File: config.mk
export PLATFORM = ihp-sg13g2
export DESIGN_NAME = ws2812b_rx
export DESIGN_NICKNAME = d
export VERILOG_FILES = /design/src/rtl/ws2812b_pkg.sv /design/src/rtl/sync_edge.sv /design/src/rtl/ws2812b_rx.sv
export SDC_FILE = /design/constraint.sdc
export NUM_CORES = 1
export LEC_CHECK = 0
export ABC_AREA = 1
export BUFFER_PORTS_ARGS = -buffer_cell sg13g2_buf_1
export CORE_MARGIN = 22
export CORE_UTILIZATION = 30
export CTS_CLUSTER_DIAMETER = 40
export DETAILED_ROUTE_END_ITERATION = 7
export PLACE_DENSITY = 0.47
export SLEW_MARGIN = 30
export SYNTH_ARGS = -nofsm -noshare
export SYNTH_HDL_FRONTEND = slang
export SYNTH_SLANG_ARGS = --single-unit
File: constraint.sdc
create_clock -name clk -period 1.5 [get_ports clk]
set_input_delay 0.15 -clock clk [delete_from_list [all_inputs] [get_ports clk]]
set_output_delay 0.15 -clock clk [all_outputs]
set_load 0.01 [all_outputs]
File: src/rtl/ws2812b_pkg.sv
// Shared WS2812B timing defaults and receiver state encoding, used by both the
// transmitter and the receiver so that both sides agree on the bit timing.
package ws2812b_pkg;

  localparam int unsigned DEF_STRIP_LEN  = 120;
  localparam int unsigned DEF_COLOR_BITS = 24;
  localparam int unsigned DEF_T_MIN_HI   = 10;
  localparam int unsigned DEF_T_THRESH   = 60;
  localparam int unsigned DEF_T_MAX_HI   = 150;
  localparam int unsigned DEF_T_RES      = 5000;

  typedef enum logic [1:0] {
    ST_SYNC = 2'd0,
    ST_IDLE = 2'd1,
    ST_HI   = 2'd2,
    ST_LO   = 2'd3
  } rx_state_e;

  function automatic int unsigned max_u(input int unsigned a, input int unsigned b);
    return (a > b) ? a : b;
  endfunction

endpackage

File: src/rtl/sync_edge.sv
// Two-flop synchronizer for the serial line with registered rise/fall strobes
// aligned to the synchronized level.
module sync_edge (
  input  logic clk,
  input  logic reset,
  input  logic din,
  output logic level,
  output logic rise,
  output logic fall
);

  logic meta;

  always_ff @(posedge clk or negedge reset) begin
    if (!reset) begin
      meta  <= 1'b0;
      level <= 1'b0;
      rise  <= 1'b0;
      fall  <= 1'b0;
    end else begin
      meta  <= din;
      level <= meta;
      rise  <= meta & ~level;
      fall  <= ~meta & level;
    end
  end

endmodule

File: src/rtl/ws2812b_rx.sv
// WS2812B serial receiver: decodes pulse-width bits into LSB-first color words
// and writes them to sequential LED addresses, with framing/overflow checks.
module ws2812b_rx
  import ws2812b_pkg::*;
#(
  parameter int unsigned STRIP_LEN  = DEF_STRIP_LEN,
  parameter int unsigned COLOR_BITS = DEF_COLOR_BITS,
  parameter int unsigned T_MIN_HI   = DEF_T_MIN_HI,
  parameter int unsigned T_THRESH   = DEF_T_THRESH,
  parameter int unsigned T_MAX_HI   = DEF_T_MAX_HI,
  parameter int unsigned T_RES      = DEF_T_RES
) (
  input  logic                           clk,
  input  logic                           reset,
  input  logic                           din,
  output logic                           write_en,
  output logic [$clog2(STRIP_LEN)-1:0]   write_addr,
  output logic [COLOR_BITS-1:0]          dout,
  output logic                           frame_done,
  output logic [$clog2(STRIP_LEN+1)-1:0] pixel_count,
  output logic                           err_frame,
  output logic                           err_ovf
);

  localparam int unsigned ADDR_W = $clog2(STRIP_LEN);
  localparam int unsigned PIX_W  = $clog2(STRIP_LEN + 1);
  localparam int unsigned BIT_W  = $clog2(COLOR_BITS);
  localparam int unsigned CNT_W  = $clog2(max_u(T_RES, T_MAX_HI) + 1);

  logic level, rise, fall;

  sync_edge u_sync_edge (
    .clk   (clk),
    .reset (reset),
    .din   (din),
    .level (level),
    .rise  (rise),
    .fall  (fall)
  );

  rx_state_e             state, state_d;
  logic [CNT_W-1:0]      cnt, cnt_d, cnt_inc;
  logic                  bit_valid, bit_val, pulse_err, frame_end;
  logic [BIT_W-1:0]      bit_cnt;
  logic [COLOR_BITS-2:0] shreg;

  assign cnt_inc = (&cnt) ? cnt : cnt + CNT_W'(1);

  always_ff @(posedge clk or negedge reset) begin
    if (!reset) begin
      state <= ST_SYNC;
      cnt   <= '0;
    end else begin
      state <= state_d;
      cnt   <= cnt_d;
    end
  end

  // Line timing FSM: qualifies pulses and emits bit / error / frame-end events.
  always_comb begin
    state_d   = state;
    cnt_d     = cnt;
    bit_valid = 1'b0;
    bit_val   = 1'b0;
    pulse_err = 1'b0;
    frame_end = 1'b0;
    case (state)
      ST_SYNC: begin
        if (level) begin
          cnt_d = '0;
        end else if (cnt >= CNT_W'(T_RES - 1)) begin
          state_d = ST_IDLE;
        end else begin
          cnt_d = cnt_inc;
        end
      end
      ST_IDLE: begin
        if (rise) begin
          state_d = ST_HI;
          cnt_d   = '0;
        end
      end
      ST_HI: begin
        if ((cnt >= CNT_W'(T_MAX_HI)) || (fall && (cnt < CNT_W'(T_MIN_HI - 1)))) begin
          pulse_err = 1'b1;
          state_d   = ST_SYNC;
          cnt_d     = '0;
        end else if (fall) begin
          bit_valid = 1'b1;
          bit_val   = (cnt >= CNT_W'(T_THRESH - 1));
          state_d   = ST_LO;
          cnt_d     = '0;
        end else begin
          cnt_d = cnt_inc;
        end
      end
      ST_LO: begin
        if (rise) begin
          state_d = ST_HI;
          cnt_d   = '0;
        end else if (cnt >= CNT_W'(T_RES - 1)) begin
          frame_end = 1'b1;
          state_d   = ST_IDLE;
        end else begin
          cnt_d = cnt_inc;
        end
      end
      default: begin
        state_d = ST_SYNC;
        cnt_d   = '0;
      end
    endcase
  end

  // Word assembly, pixel addressing and registered status strobes.
  always_ff @(posedge clk or negedge reset) begin
    if (!reset) begin
      shreg       <= '0;
      bit_cnt     <= '0;
      write_addr  <= '0;
      pixel_count <= '0;
      dout        <= '0;
      write_en    <= 1'b0;
      frame_done  <= 1'b0;
      err_frame   <= 1'b0;
      err_ovf     <= 1'b0;
    end else begin
      write_en   <= 1'b0;
      frame_done <= 1'b0;
      err_frame  <= 1'b0;
      err_ovf    <= 1'b0;

      if (write_en && (write_addr != ADDR_W'(STRIP_LEN - 1))) begin
        write_addr <= write_addr + ADDR_W'(1);
      end

      if (frame_done) begin
        write_addr  <= '0;
        bit_cnt     <= '0;
        pixel_count <= '0;
      end

      if (pulse_err) begin
        err_frame <= 1'b1;
        bit_cnt   <= '0;
        shreg     <= '0;
      end else if (bit_valid) begin
        if (bit_cnt == BIT_W'(COLOR_BITS - 1)) begin
          bit_cnt <= '0;
          shreg   <= '0;
          // Past the end of the strip the word is counted as overflow, never written.
          if (pixel_count < PIX_W'(STRIP_LEN)) begin
            write_en    <= 1'b1;
            dout        <= {bit_val, shreg};
            pixel_count <= pixel_count + PIX_W'(1);
          end else begin
            err_ovf <= 1'b1;
          end
        end else begin
          bit_cnt <= bit_cnt + BIT_W'(1);
          shreg   <= {bit_val, shreg[COLOR_BITS-2:1]};
        end
      end else if (frame_end) begin
        frame_done <= 1'b1;
        err_frame  <= (bit_cnt != '0);
        bit_cnt    <= '0;
        shreg      <= '0;
      end
    end
  end

endmodule

File: ihp-sg13g2_excerpts/config.mk
# Some lines of ihp-sg13g2/config.mk
# The design's config.mk overrides what is set with ?=.
export DONT_USE_CELLS += \
sg13g2_lgcp_1 \
sg13g2_sighold \
sg13g2_slgcp_1 \
sg13g2_dfrbp_2
export MIN_ROUTING_LAYER    ?= Metal2
export MAX_ROUTING_LAYER    ?= Metal5
File: ihp-sg13g2_excerpts/tech.lef
# Some lines of ihp-sg13g2/lef/sg13g2_tech.lef
LAYER Metal1
  TYPE ROUTING ;
  DIRECTION HORIZONTAL ;
  PITCH 0.42 ;
  WIDTH 0.16 ;
END Metal1
LAYER Metal2
  TYPE ROUTING ;
  DIRECTION VERTICAL ;
  PITCH 0.48 ;
  WIDTH 0.20 ;
END Metal2
LAYER Metal3
  TYPE ROUTING ;
  DIRECTION HORIZONTAL ;
  PITCH 0.42 ;
  WIDTH 0.20 ;
END Metal3
LAYER Metal4
  TYPE ROUTING ;
  DIRECTION VERTICAL ;
  PITCH 0.48 ;
  WIDTH 0.20 ;
END Metal4
LAYER Metal5
  TYPE ROUTING ;
  DIRECTION HORIZONTAL ;
  PITCH 0.42 ;
  WIDTH 0.20 ;
END Metal5
# Some lines of ihp-sg13g2/lef/sg13g2_stdcell.lef
SITE CoreSite
  CLASS CORE ;
  SIZE 0.48 BY 3.78 ;
END CoreSite
File: ihp-sg13g2_excerpts/setRC.tcl
# Some lines of ihp-sg13g2/setRC.tcl
# Resistance in kohm and capacitance in pF, per um of wire. Final timing uses extracted values instead.
set_layer_rc -layer Metal2 -resistance 2.53519E-03 -capacitance 1.69121E-04
set_layer_rc -layer Metal3 -resistance 1.54329E-03 -capacitance 1.82832E-04
set_layer_rc -layer Metal4 -resistance 6.31424E-04 -capacitance 1.66454E-04
set_layer_rc -layer Metal5 -resistance 6.84051E-04 -capacitance 8.57431E-05
set_wire_rc -signal -resistance 2.07259E-03 -capacitance 1.73072E-04
set_wire_rc -clock -resistance 2.48603E-03 -capacitance 1.44812E-04
File: ihp-sg13g2_excerpts/cells.lib
/* Excerpt of the cell library that the flow read, with its values unchanged. It holds, for a
   selection of cell families, the type with the most instances after synthesis (run 1). Some cells
   of the worst setup path after layout (run 1) are included. Some of that path's arcs have their
   delay table, with only the index points near the path's slews and loads. Other cells, attributes
   and tables are omitted. */
/* ihp-sg13g2/lib/sg13g2_stdcell_typ_1p20V_25C.lib */
library (sg13g2_stdcell_typ_1p20V_25C) {
  delay_model : table_lookup;
  capacitive_load_unit (1,pf);
  leakage_power_unit : "1pW";
  time_unit : "1ns";
  voltage_unit : "1V";
  input_threshold_pct_fall : 50;
  input_threshold_pct_rise : 50;
  nom_temperature : 25;
  nom_voltage : 1.2;
  output_threshold_pct_fall : 50;
  output_threshold_pct_rise : 50;
  slew_lower_threshold_pct_fall : 20;
  slew_lower_threshold_pct_rise : 20;
  slew_upper_threshold_pct_fall : 80;
  slew_upper_threshold_pct_rise : 80;
  operating_conditions (sg13g2_stdcell_typ_1p20V_25C) {
    process : 1;
    temperature : 25;
    voltage : 1.2;
  }
  lu_table_template (TIMING_DELAY_7x7ds1) {
    variable_1 : input_net_transition;
    variable_2 : total_output_net_capacitance;
  }
  cell (sg13g2_buf_4) {
    area : 14.5152;
    pin (X) {
      direction : "output";
      function : "A";
      max_capacitance : 1.2;
      timing () {
        related_pin : "A";
        timing_sense : positive_unate;
        timing_type : combinational;
        cell_fall (TIMING_DELAY_7x7ds1) {
          index_1 ("0.0186, 0.0966, 0.174");
          index_2 ("0.001, 0.0936");
          values ( \
            "0.0624446, 0.126646", \
            "0.0998451, 0.165055", \
            "0.124525, 0.191821" \
          );
        }
      }
    }
    pin (A) {
      direction : "input";
      capacitance : 0.00370215;
    }
  }
  cell (sg13g2_dfrbpq_1) {
    area : 48.9888;
    cell_leakage_power : 510.516;
    pin (Q) {
      direction : "output";
      function : "IQ";
      max_capacitance : 0.3;
      timing () {
        related_pin : "CLK";
        timing_sense : non_unate;
        timing_type : rising_edge;
        cell_fall (TIMING_DELAY_7x7ds1) {
          index_1 ("0.0186, 0.0966");
          index_2 ("0.001, 0.0234, 0.039");
          values ( \
            "0.154285, 0.209118, 0.243731", \
            "0.191894, 0.246853, 0.281603" \
          );
        }
      }
    }
    pin (CLK) {
      direction : "input";
      capacitance : 0.00276968;
    }
    pin (D) {
      direction : "input";
      capacitance : 0.00141962;
    }
    pin (RESET_B) {
      direction : "input";
      capacitance : 0.00508666;
    }
    ff (IQ,IQN) {
      clear : "RESET_B'";
      clocked_on : "CLK";
      next_state : "D";
    }
  }
  cell (sg13g2_inv_1) {
    area : 5.4432;
    cell_leakage_power : 63.0032;
    pin (Y) {
      direction : "output";
      function : "!(A)";
      max_capacitance : 0.3;
    }
    pin (A) {
      direction : "input";
      capacitance : 0.00286745;
    }
  }
  cell (sg13g2_nand2_1) {
    area : 7.2576;
    cell_leakage_power : 81.2456;
    pin (Y) {
      direction : "output";
      function : "!(A*B)";
      max_capacitance : 0.3;
    }
    pin (A) {
      direction : "input";
      capacitance : 0.00288593;
    }
    pin (B) {
      direction : "input";
      capacitance : 0.00297812;
    }
  }
  cell (sg13g2_nand4_1) {
    area : 10.8864;
    pin (Y) {
      direction : "output";
      function : "!(A*B*C*D)";
      max_capacitance : 0.3;
      timing () {
        related_pin : "D";
        timing_sense : negative_unate;
        timing_type : combinational;
        cell_fall (TIMING_DELAY_7x7ds1) {
          index_1 ("0.0186, 0.0966, 0.174");
          index_2 ("0.001, 0.0234");
          values ( \
            "0.0829563, 0.26089", \
            "0.108794, 0.289985", \
            "0.1265, 0.313436" \
          );
        }
      }
    }
    pin (A) {
      direction : "input";
      capacitance : 0.00287103;
    }
    pin (B) {
      direction : "input";
      capacitance : 0.00301034;
    }
    pin (C) {
      direction : "input";
      capacitance : 0.00302907;
    }
    pin (D) {
      direction : "input";
      capacitance : 0.00299934;
    }
  }
  cell (sg13g2_nor3_2) {
    area : 16.3296;
    pin (Y) {
      direction : "output";
      function : "!(A+B+C)";
      max_capacitance : 0.6;
      timing () {
        related_pin : "A";
        timing_sense : negative_unate;
        timing_type : combinational;
        cell_rise (TIMING_DELAY_7x7ds1) {
          index_1 ("0.0186, 0.0966");
          index_2 ("0.001, 0.0468, 0.078");
          values ( \
            "0.0698204, 0.274513, 0.411829", \
            "0.0948904, 0.301871, 0.439684" \
          );
        }
      }
    }
    pin (A) {
      direction : "input";
      capacitance : 0.00575969;
    }
    pin (B) {
      direction : "input";
      capacitance : 0.0057518;
    }
    pin (C) {
      direction : "input";
      capacitance : 0.00557185;
    }
  }
  cell (sg13g2_o21ai_1) {
    area : 9.072;
    cell_leakage_power : 126.64;
    pin (Y) {
      direction : "output";
      function : "!((A1+A2)*B1)";
      max_capacitance : 0.3;
    }
    pin (A1) {
      direction : "input";
      capacitance : 0.00337155;
    }
    pin (A2) {
      direction : "input";
      capacitance : 0.0033406;
    }
    pin (B1) {
      direction : "input";
      capacitance : 0.00320963;
    }
  }
}
[Yosys cells after proc, flatten, opt, wreduce, memory -nomap -nowiden]
Cells that the tools add are included.
Widths: inputs -> output; s select.
Word-level totals
  register bits after elaboration: 89
  input bits: 3
  output and inout bits: 42
  logic and storage cells: 104
Operators by class
  add/sub/neg operators: 4
  magnitude comparators: 5
  equality and inequality tests: 8
  muxes and demuxes: 56
  bitwise operators: 5
  reductions and logical operators: 11
Operators by type and width (count)
  $mux 23: 4
  $mux 13: 7
  $pmux 13 s4: 1
  $mux 7: 7
  $mux 1: 25
  $mux 5: 5
  $add 7x1->7 const B: 2
  $add 13x1->13 const B: 1
  $ge 13x13->1 const B: 1
  $ge 13x6->1 const B: 1
  $ge 13x8->1 const B: 1
  $lt 13x4->1 const B: 1
  $reduce_and 13->1: 1
  $mux 2: 6
  $pmux 2 s4: 1
  $lt 7x7->1 const B: 1
  $ne 7x7->1 const B: 1
  $add 5x1->5 const B: 1
  $eq 5x5->1 const B: 1
  $reduce_bool 5->1: 1
  $eq 2x2->1 const B: 2
  $reduce_and 4->1: 1
  $reduce_bool 4->1: 1
  $ne 3x2->1 const B: 1
  11 further kinds: 15

[Logic depth before layout (Yosys ltp)]
Gate-level depths: netlist (run 1).
  word-level depth: 8
  mapped depth: 12
  mapped depth without buffers: 12

[Modules after synthesis]
A second synthesis (run 1) with hierarchy kept.
Unflattened totals
  cells, all modules: 462
  area, all modules: 7424.4 sq um
Modules (own cells, without submodules)
  ws2812b_rx: instances 1, cells each 454, area an instance 7192.2 sq um, sequential area each 4164.0 sq um
  sync_edge: instances 1, cells each 8, area an instance 232.2 sq um, sequential area each 196.0 sq um

[Worst setup path after synthesis (run 1)]
No wires, ideal clock.
  path type: reg-to-reg
  start point: reg cnt[10]
  end point: reg pixel_count[1]
  setup time: 0.118 ns
  arrival time: 1.113 ns
  required time: 1.382 ns
  path slack: 0.269 ns
  cell stages (with the launch flop): 11
  path buffers: 0
  period minus slack after synthesis: 1.231 ns
  path through: dfrbpq_1 > nor2_2 > nand3_1 > nor2_2 > nand2_2 > nor3_2 > nand3_1 > nor2_2 > nand2_1 > nand2_1 > nor2_1
Between the ends
  word-level cells in the longest chain between the ends: 7
  elaborated cells on any way between the ends: 10
  classes of those cells: order compare: 2; mux: 6; reduce/logical: 2
RTL lines
  start, declared: line ws2812b_rx.sv:42  | logic [CNT_W-1:0] cnt, cnt_d, cnt_inc;
  start signal, assigned: line ws2812b_rx.sv:55  | cnt <= cnt_d;
  $lt 13x4->1: line ws2812b_rx.sv:84  | if ((cnt >= CNT_W'(T_MAX_HI)) || (fall && (cnt < CNT_W'(T_MIN_HI - 1)))) begin
  $logic_and 1x1->1: line ws2812b_rx.sv:84
  $logic_or 1x1->1 (*): line ws2812b_rx.sv:84
  $mux 1: line ws2812b_rx.sv:84
  $mux 1: line ws2812b_rx.sv:67  | case (state)
  $mux 7: line ws2812b_rx.sv:147  | end else if (bit_valid) begin
  $mux 7 (*): line ws2812b_rx.sv:143  | if (pulse_err) begin
  end signal, assigned: line ws2812b_rx.sv:155  | pixel_count <= pixel_count + PIX_W'(1);
  end, declared: line ws2812b_rx.sv:20  | output logic [$clog2(STRIP_LEN+1)-1:0] pixel_count,
Mark *: on every way between the ends. The rest lies on a longest branch, timed or not.
A chain may end at the register's enable or synchronous reset.

[Worst setup path in the final report (run 1)]
  start point: reg cnt[11]
  end point: reg dout[21]
Between the ends
  word-level cells in the longest chain between the ends: 7
  elaborated cells on any way between the ends: 10
  classes of those cells: order compare: 2; mux: 4; bitwise: 1; reduce/logical: 3
RTL lines
  $lt 13x4->1: line ws2812b_rx.sv:84
  $logic_and 1x1->1: line ws2812b_rx.sv:84
  $logic_or 1x1->1 (*): line ws2812b_rx.sv:84
  $mux 1: line ws2812b_rx.sv:84
  $mux 1: line ws2812b_rx.sv:67
  $not 1->1 (no line)
  $reduce_and 4->1 (no line) (*)
  end signal, assigned: line ws2812b_rx.sv:154  | dout <= {bit_val, shreg};
  end, declared: line ws2812b_rx.sv:18  | output logic [COLOR_BITS-1:0] dout,
Marks and branches as above.

[The excerpt's cells in the synthesized netlist (run 1)]
Instances and area
  nand2_1: count 125, area of all instances 907.2 sq um
  dfrbpq_1: count 89, area of all instances 4360.0 sq um
  o21ai_1: count 68, area of all instances 616.9 sq um
  inv_1: count 59, area of all instances 321.1 sq um
  nor3_2: count 4, area of all instances 65.3 sq um
  nand4_1: count 4, area of all instances 43.5 sq um
  other types (19): count 126, area of all instances 1126.7 sq um
  all cells: count 475, area of all instances 7440.8 sq um

[Slew, load and delay along the final worst setup path (run 1)]
Extracted parasitics: loads include the wires, and delays are computed at the effective capacitance, not at the whole load.
Launch
  path type: reg-to-reg
  clock arrival at the launching flip-flop: 0.2904 ns
Arcs
  dfrbpq_1: arc CLK->Q, edges rise->fall, input wire delay 0.0000 ns, input transition 0.0287 ns, fanout 3, output load 0.0208 pF, arc delay 0.2074 ns
  nor2_2: arc A->Y, edges fall->rise, input wire delay 0.0004 ns, input transition 0.0716 ns, fanout 3, output load 0.0126 pF, arc delay 0.0923 ns
  nand3_1: arc B->Y, edges rise->fall, input wire delay 0.0001 ns, input transition 0.0714 ns, fanout 2, output load 0.0096 pF, arc delay 0.1248 ns
  nor2_2: arc B->Y, edges fall->rise, input wire delay 0.0001 ns, input transition 0.1025 ns, fanout 1, output load 0.0067 pF, arc delay 0.0736 ns
  nand2_2: arc B->Y, edges rise->fall, input wire delay 0.0001 ns, input transition 0.0586 ns, fanout 2, output load 0.0108 pF, arc delay 0.0684 ns
  nor3_2: arc A->Y, edges fall->rise, input wire delay 0.0001 ns, input transition 0.0473 ns, fanout 4, output load 0.0186 pF, arc delay 0.1579 ns
  nand4_1: arc D->Y, edges rise->fall, input wire delay 0.0003 ns, input transition 0.1532 ns, fanout 2, output load 0.0090 pF, arc delay 0.1875 ns
  buf_4: arc A->X, edges fall->fall, input wire delay 0.0001 ns, input transition 0.1386 ns, fanout 8, output load 0.0378 pF, arc delay 0.1392 ns
  buf_2: arc A->X, edges fall->fall, input wire delay 0.0011 ns, input transition 0.0455 ns, fanout 8, output load 0.0317 pF, arc delay 0.1150 ns
  o21ai_1: arc A2->Y, edges fall->rise, input wire delay 0.0001 ns, input transition 0.0608 ns, fanout 1, output load 0.0030 pF, arc delay 0.0890 ns
End of the path
  arrival time: 1.5478 ns
  required time: 1.6621 ns
  path slack: 0.1143 ns

==> flow_summary_export.csv, run 1 <==
group,metric,value,unit
die,dieWidth,201,um
placed_design,io_buffers,44,
synth,yosysSeqAreaShare,0.586,
clock_network,root_buffer,"buf_8",
die,row_count,41,
setup_path,crit_family,"simple AND/OR/NAND/NOR gates",
cells_and_area,regArea,4360,um^2
routing,vias_per_cell,5.73,
routing,wl_metal2,6940,um
global_route,antenna_found_initial,0,
sta,setup_viol,0,
cells_and_area,fillCellCount,1573,
cells_and_area,multi_input_area,2670,um^2
setup_path,crit_type,"flip-flop to flip-flop",
setup_path,max_stage_delay,210,ps
die,dieArea,40600,um^2
pwr,p_leak,1.00,uW
cells_and_area,n_antenna_cell,0,
placed_design,dp_hpwl,10300,um
sta,drv_fanout,1,
setup_path,path_buf_inv,2,
synth,ys.flop_type,"dfrbpq_1",
cells_and_area,drive_gt1_frac,0.0925,
synth,syn_area,7440,um^2
sta,holdWs,210,ps
status,status,"finished, violations left",
routing,drtPass1Iterations,4,
routing,metal3_length,6220,um
pwr,ir_drop,11.5,mV
cells_and_area,layoutNonFillerInstCount,584,
cells_and_area,nets,582,
setup_path,startpoint_type,"flip-flop",
clock_network,cts_buffers,17,
sta,tightest_slew,244,ps
clock_network,htree_levels,4,
setup_path,cp_common_cell,"nor2_2",
setup_path,crit_arrival,1550,ps
synth,synthTopCellsByArea,"dfrbpq_1 (59%), nand2_1 (12%), o21ai_1 (8.3%), inv_1 (4.3%), nor2_1 (3.2%)",
routing,ant_nets,0,
pwr,power,5660,uW
min_path,hold_class,"primary input to async pin",
die,core_area,24300,um^2
synth,synth_commonest_cells,"nand2_1 (125), dfrbpq_1 (89), o21ai_1 (68)",
clock_network,clock_latency,290,ps
synth,synthDistinctLibCells,25,
die,die_height,201,um
sta,post-route-period-util,0.924,
setup_path,critPathSlowestCell,"dfrbpq_1",
pwr,powerDensity,631,nW/um^2
die,ios,45,
die,taps,0,
sta,fmax,722,MHz
routing,drc_errors,0,
cells_and_area,syn2layout_area_growth,20.6,%
cells_and_area,final_core_util,0.369,
sta,hold_violations,0,
clock_network,clockBufferDepth,2,
setup_path,cp_max_fo,8,
placed_design,dp.cells,555,
clock_network,clock-sinks,89,
routing,vias,3347,
routing,drt_wl_total,13400,um
setup_path,cp.required,1660,ps
synth,synth_top_area_cell,"dfrbpq_1",
setup_path,worst_setup_path_end_kind,"flip-flop",
placed_design,dp_worst_setup_slack,36.5,ps
setup_path,crit_chain,"nor2_2, nand3_1, nor2_2, nand2_2, nor3_2, nand4_1, buf_4, buf_2, o21ai_1",
sta,fin_crit,1390,ps
global_route,grt_first_pass_wirelength,21400,um
sta,fin_skew,4.37,ps
synth,synth_most_common_cell,"nand2_1",
routing,drtIter0Drc,102,
global_route,grt_max_degree,17,
synth,yosysWarnings,1,
synth,syn_inst,475,
die,floorplan.initialDensity,0.306,
global_route,gr-total-overflow,0,
sta,relSlewSlack,0.903,
synth,synth_fp_nets,478,
synth,syn_avg_cell_area,15.7,um^2
status,violations,"fanout limit",
routing,wl_metal4,232,um
global_route,grt_pass1_vias,3474,
sta,setup_ws,114,ps
placed_design,gp_congestion,0.473,
sta,maxSlewViolCount,0,
clock_network,cts_tree,"done",
routing,post_drt_wl_per_cell,22.9,um
job,cap_violations,0,
clock_network,clkTransAtPathRegs,30,ps
synth,synth_top_area_frac,0.586,
synth,synth-seq-cells,89,
global_route,grt_use_total,0.0466,
sequential cells by signal, summed over array words and instances, names as in the netlist:
register           flops
frame_done             1
pixel_count            7
u_sync_edge.rise       1
u_sync_edge.level      1
u_sync_edge.meta       1
cnt                   13
err_ovf                1
state                  2
shreg                 23
u_sync_edge.fall       1
write_en               1
write_addr             7
bit_cnt                5
dout                  24
err_frame              1
layer usage:
metal   global-route usage  part of all wire  up-vias
Metal1                   -                 -     1819
Metal2               0.109              0.52     1482
Metal3              0.0805              0.46       46
Metal4                   0             0.017        0
Metal5                   0                 0        -
worst paths after layout:
| kind | startpoint | end | slack [ps] | depth (start not counted) |
|---|---|---|---|---|
| min in group clk | u_sync_edge.meta | u_sync_edge.level | 220 | 0 |
| worst min-delay path | reset | cnt[7] | 210 | 1 |
| worst max register to register | cnt[11] | dout[21] | 110 | 9 |
| worst max-delay path | cnt[11] | dout[21] | 110 | 9 |
| worst min register to register | u_sync_edge.meta | u_sync_edge.level | 220 | 0 |
| max in group asynchronous | reset | dout[2] | 860 | 3 |
logic make-up after synthesis:
kind of cell / count (synthesis) / share of synthesized area
buffers and inverters: 72 / 0.0573
DFF: 89 / 0.586
AOI/OAI and AO/OA: 86 / 0.105
and+or+nand+nor: 223 / 0.242
xor gates and xnor gates: 5 / 0.00975
cell usage in the layout (no fill, tap or decap), types with 5 or more instances in the layout:
cell        n
buf_1      78
o21ai_1    68
inv_1      65
nor2_2      6
nor2_1     33
nor2b_1     8
nor3_2      5
dfrbpq_1   87
nor3_1     17
a21oi_1    17
buf_4       6
nand2_1   124
nand3_1    16
buf_16     16
buf_2       8
final cells by class:
cell class	instances	area share
clock buffer	17	0.0835
timing repair buffer	96	0.0906
clock inverter	7	0.00425
sequential	89	0.486
inverter	61	0.0380
multi-input combinational	314	0.297
through the flow:
| stage | cell area (um^2) | TNS, ps |
|---|---|---|
| 2_1_floorplan | 7440 | 0 |
| 3_3_place_gp | 8090 | 0 |
| 3_5_place_dp | 8090 | 0 |
| 4_1_cts | 8890 | 0 |
| 5_1_grt | 8970 | -46.7 |
| 6_report | 8970 | 0 |
report_power, final:
| group | switching [uW] | total [uW] | internal [uW] |
|---|---|---|---|
| combinational | 55.5 | 79.8 | 24.3 |
| clock | 735 | 2340 | 1610 |
| sequential | 9.63 | 3240 | 3230 |
| total | 800 | 5660 | 4860 |
timing repair:
item	4_1_cts	5_1_grt
hold endpoints to repair	1	0
setup buffers	0	4
gates resized for setup	0	13
hold buffers	1	0
setup endpoints to repair	0	44
(Power assumes the default switching activity.)
==> run 2, diff against run 1 <==
==> constraint.sdc (replaced) <==
create_clock -name clk -period 1.5 [get_ports clk]
set_input_delay 0.3 -clock clk [delete_from_list [all_inputs] [get_ports clk]]
set_output_delay 0.3 -clock clk [all_outputs]
set_load 0.01 [all_outputs]
==> flow_summary_export.csv, run 2 (same netlist as run 1, synthesis figures left out) <==
group,metric,value,unit
status,status,"finished, violations left",
status,violations,"fanout limit",
cells_and_area,final_common_cell,"nand2_1",
sta,drv_fanout,1,
cells_and_area,final_cell_mix,"nand2_1 (125), dfrbpq_1 (88), buf_1 (76)",
sta,hold_violations,0,
die,core_area,24300,um^2
cells_and_area,largest_register_ff_count,24,
job,cap_violations,0,
pwr,powerDensity,635,nW/um^2
clock_network,cts_tree,"done",
sta,relSlewSlack,0.899,
clock_network,clockBufferDepth,2,
routing,metal3_length,6310,um
global_route,grt_pass1_vias,3503,
cells_and_area,drive_gt1_frac,0.0911,
min_path,hold_class,"primary input to flip-flop",
global_route,gr-total-overflow,0,
global_route,grt_util_metal4,0,
die,dieWidth,201,um
sta,fin_skew,7.80,ps
clock_network,root_buffer,"buf_8",
sta,setup_viol,0,
cells_and_area,nets,580,
placed_design,io_buffers,44,
clock_network,clkTransAtPathRegs,30,ps
routing,drtPass1Iterations,4,
routing,post_drt_wl_per_cell,22.9,um
setup_path,crit_chain,"inv_4, nand3_1, nor2_2, nand2_2, nor3_2, nand4_1, buf_2, buf_4, buf_1, o21ai_1",
setup_path,path_buf_inv,4,
sta,fmax,717,MHz
sta,tightest_slew,253,ps
global_route,grt_busiest_layer,"Metal2",
pwr,ir_drop,10.1,mV
clock_network,holdBufCountCts,0,
die,floorplan.initialDensity,0.306,
setup_path,crit_cells,10,
routing,ant_nets,0,
routing,drc_errors,0,
sta,fin_crit,1390,ps
cells_and_area,largest-register,"dout",
routing,vias_per_cell,5.68,
clock_network,clock-sinks,89,
routing,wl_metal4,131,um
setup_path,rr_worst_depth,10,
cells_and_area,reg_top3,"dout x24, shreg x23, cnt x13",
pwr,p_leak,1.00,uW
setup_path,crit_type,"flip-flop to flip-flop",
die,taps,0,
setup_path,startpoint_type,"flip-flop",
setup_path,max_stage_delay,240,ps
die,dieArea,40600,um^2
routing,wl_metal2,6910,um
die,ios,45,
global_route,grt_use_metal3,0.0796,
cells_and_area,n_antenna_cell,0,
sta,maxSlewViolCount,0,
clock_network,htree_levels,4,
setup_path,cp_max_fo,8,
setup_path,worstSetupStartpoint,"cnt[12]",
global_route,antenna_found_initial,0,
routing,vias,3308,
clock_network,cts_buffers,17,
global_route,grt_use_total,0.0462,
global_route,grt_max_degree,17,
sta,rsz0062_at_grt,"false",
routing,drtIter0Drc,113,
setup_path,critPathSlowestCell,"dfrbpq_1",
cells_and_area,syn2layout_area_growth,20.1,%
global_route,grt_first_pass_wirelength,21300,um
sta,tns,0,ps
setup_path,crit_family,"simple AND/OR/NAND/NOR gates",
setup_path,r2r_start,"cnt[12]",
placed_design,gp_congestion,0.470,
die,die_height,201,um
die,row_count,41,
routing,drt_wl_total,13300,um
placed_design,dp_hpwl,10300,um
setup_path,reg2reg_to,"dout[13]",
setup_path,crit_arrival,1560,ps
global_route,gr-usage-metal2,0.108,
setup_path,cp.required,1660,ps
setup_path,worst_setup_path_end_kind,"flip-flop",
sta,setup_ws,106,ps
placed_design,dp_worst_setup_slack,39.4,ps
setup_path,reg2reg_slack,110,ps
setup_path,critPathCapture,"dout[13]",
sta,post-route-period-util,0.929,
clock_network,clock_latency,300,ps
run 2: cell count changes in the layout (fill, tap and decap cells not counted), sizes merged:
cell | before | now
buf | 112 | 111
dlygate4sd3 | 1 | 0
run 2: worst min path at each step:
stage / cells after the start / start / slack, ps / to
5_1_grt: 1 / din / 80 / u_sync_edge.meta
2_1_floorplan: 0 / u_sync_edge.meta / 200 / u_sync_edge.level
3_5_place_dp: 0 / u_sync_edge.meta / 210 / u_sync_edge.level
4_1_cts: 1 / din / 80 / u_sync_edge.meta
6_report: 1 / din / 90 / u_sync_edge.meta
3_3_place_gp: 0 / u_sync_edge.meta / 210 / u_sync_edge.level
run 2: stage by stage:
stage	total power (uW)	std cells	instance area [um^2]	utilization	hold slack, ps
floorplan	3290	475	7440	-	201
detailed placement	3350	556	8110	0.333	211
CTS	5720	580	8890	0.366	79.7
global route	5810	582	8940	0.367	77.3
global placement	3350	556	8110	0.333	210
finish	5670	582	8940	0.367	91.0
run 2: final cells by class:
cell class	instances	area, um^2
clock inverter	7	38.1
fill	1567	15400
multi-input combinational	314	2660
inverter	61	341
clock buffer	17	749
timing repair buffer	94	784
sequential	89	4360
run 2: routing by layer:
layer,up-vias,share of wire
Metal5,-,0
Metal4,0,0.0098
Metal3,30,0.47
Metal2,1467,0.52
Metal1,1811,-
run 2: timing repair:
item,in CTS,in global routing
gates resized for setup,0,7
setup buffers,0,2
setup endpoints to repair,0,35
run 2: report_power, final:
group / switching (uW) / internal [uW] / total, uW
Sequential: 9.75 / 3230 / 3240
Clock: 746 / 1610 / 2360
Combinational: 56.5 / 24.9 / 81.4
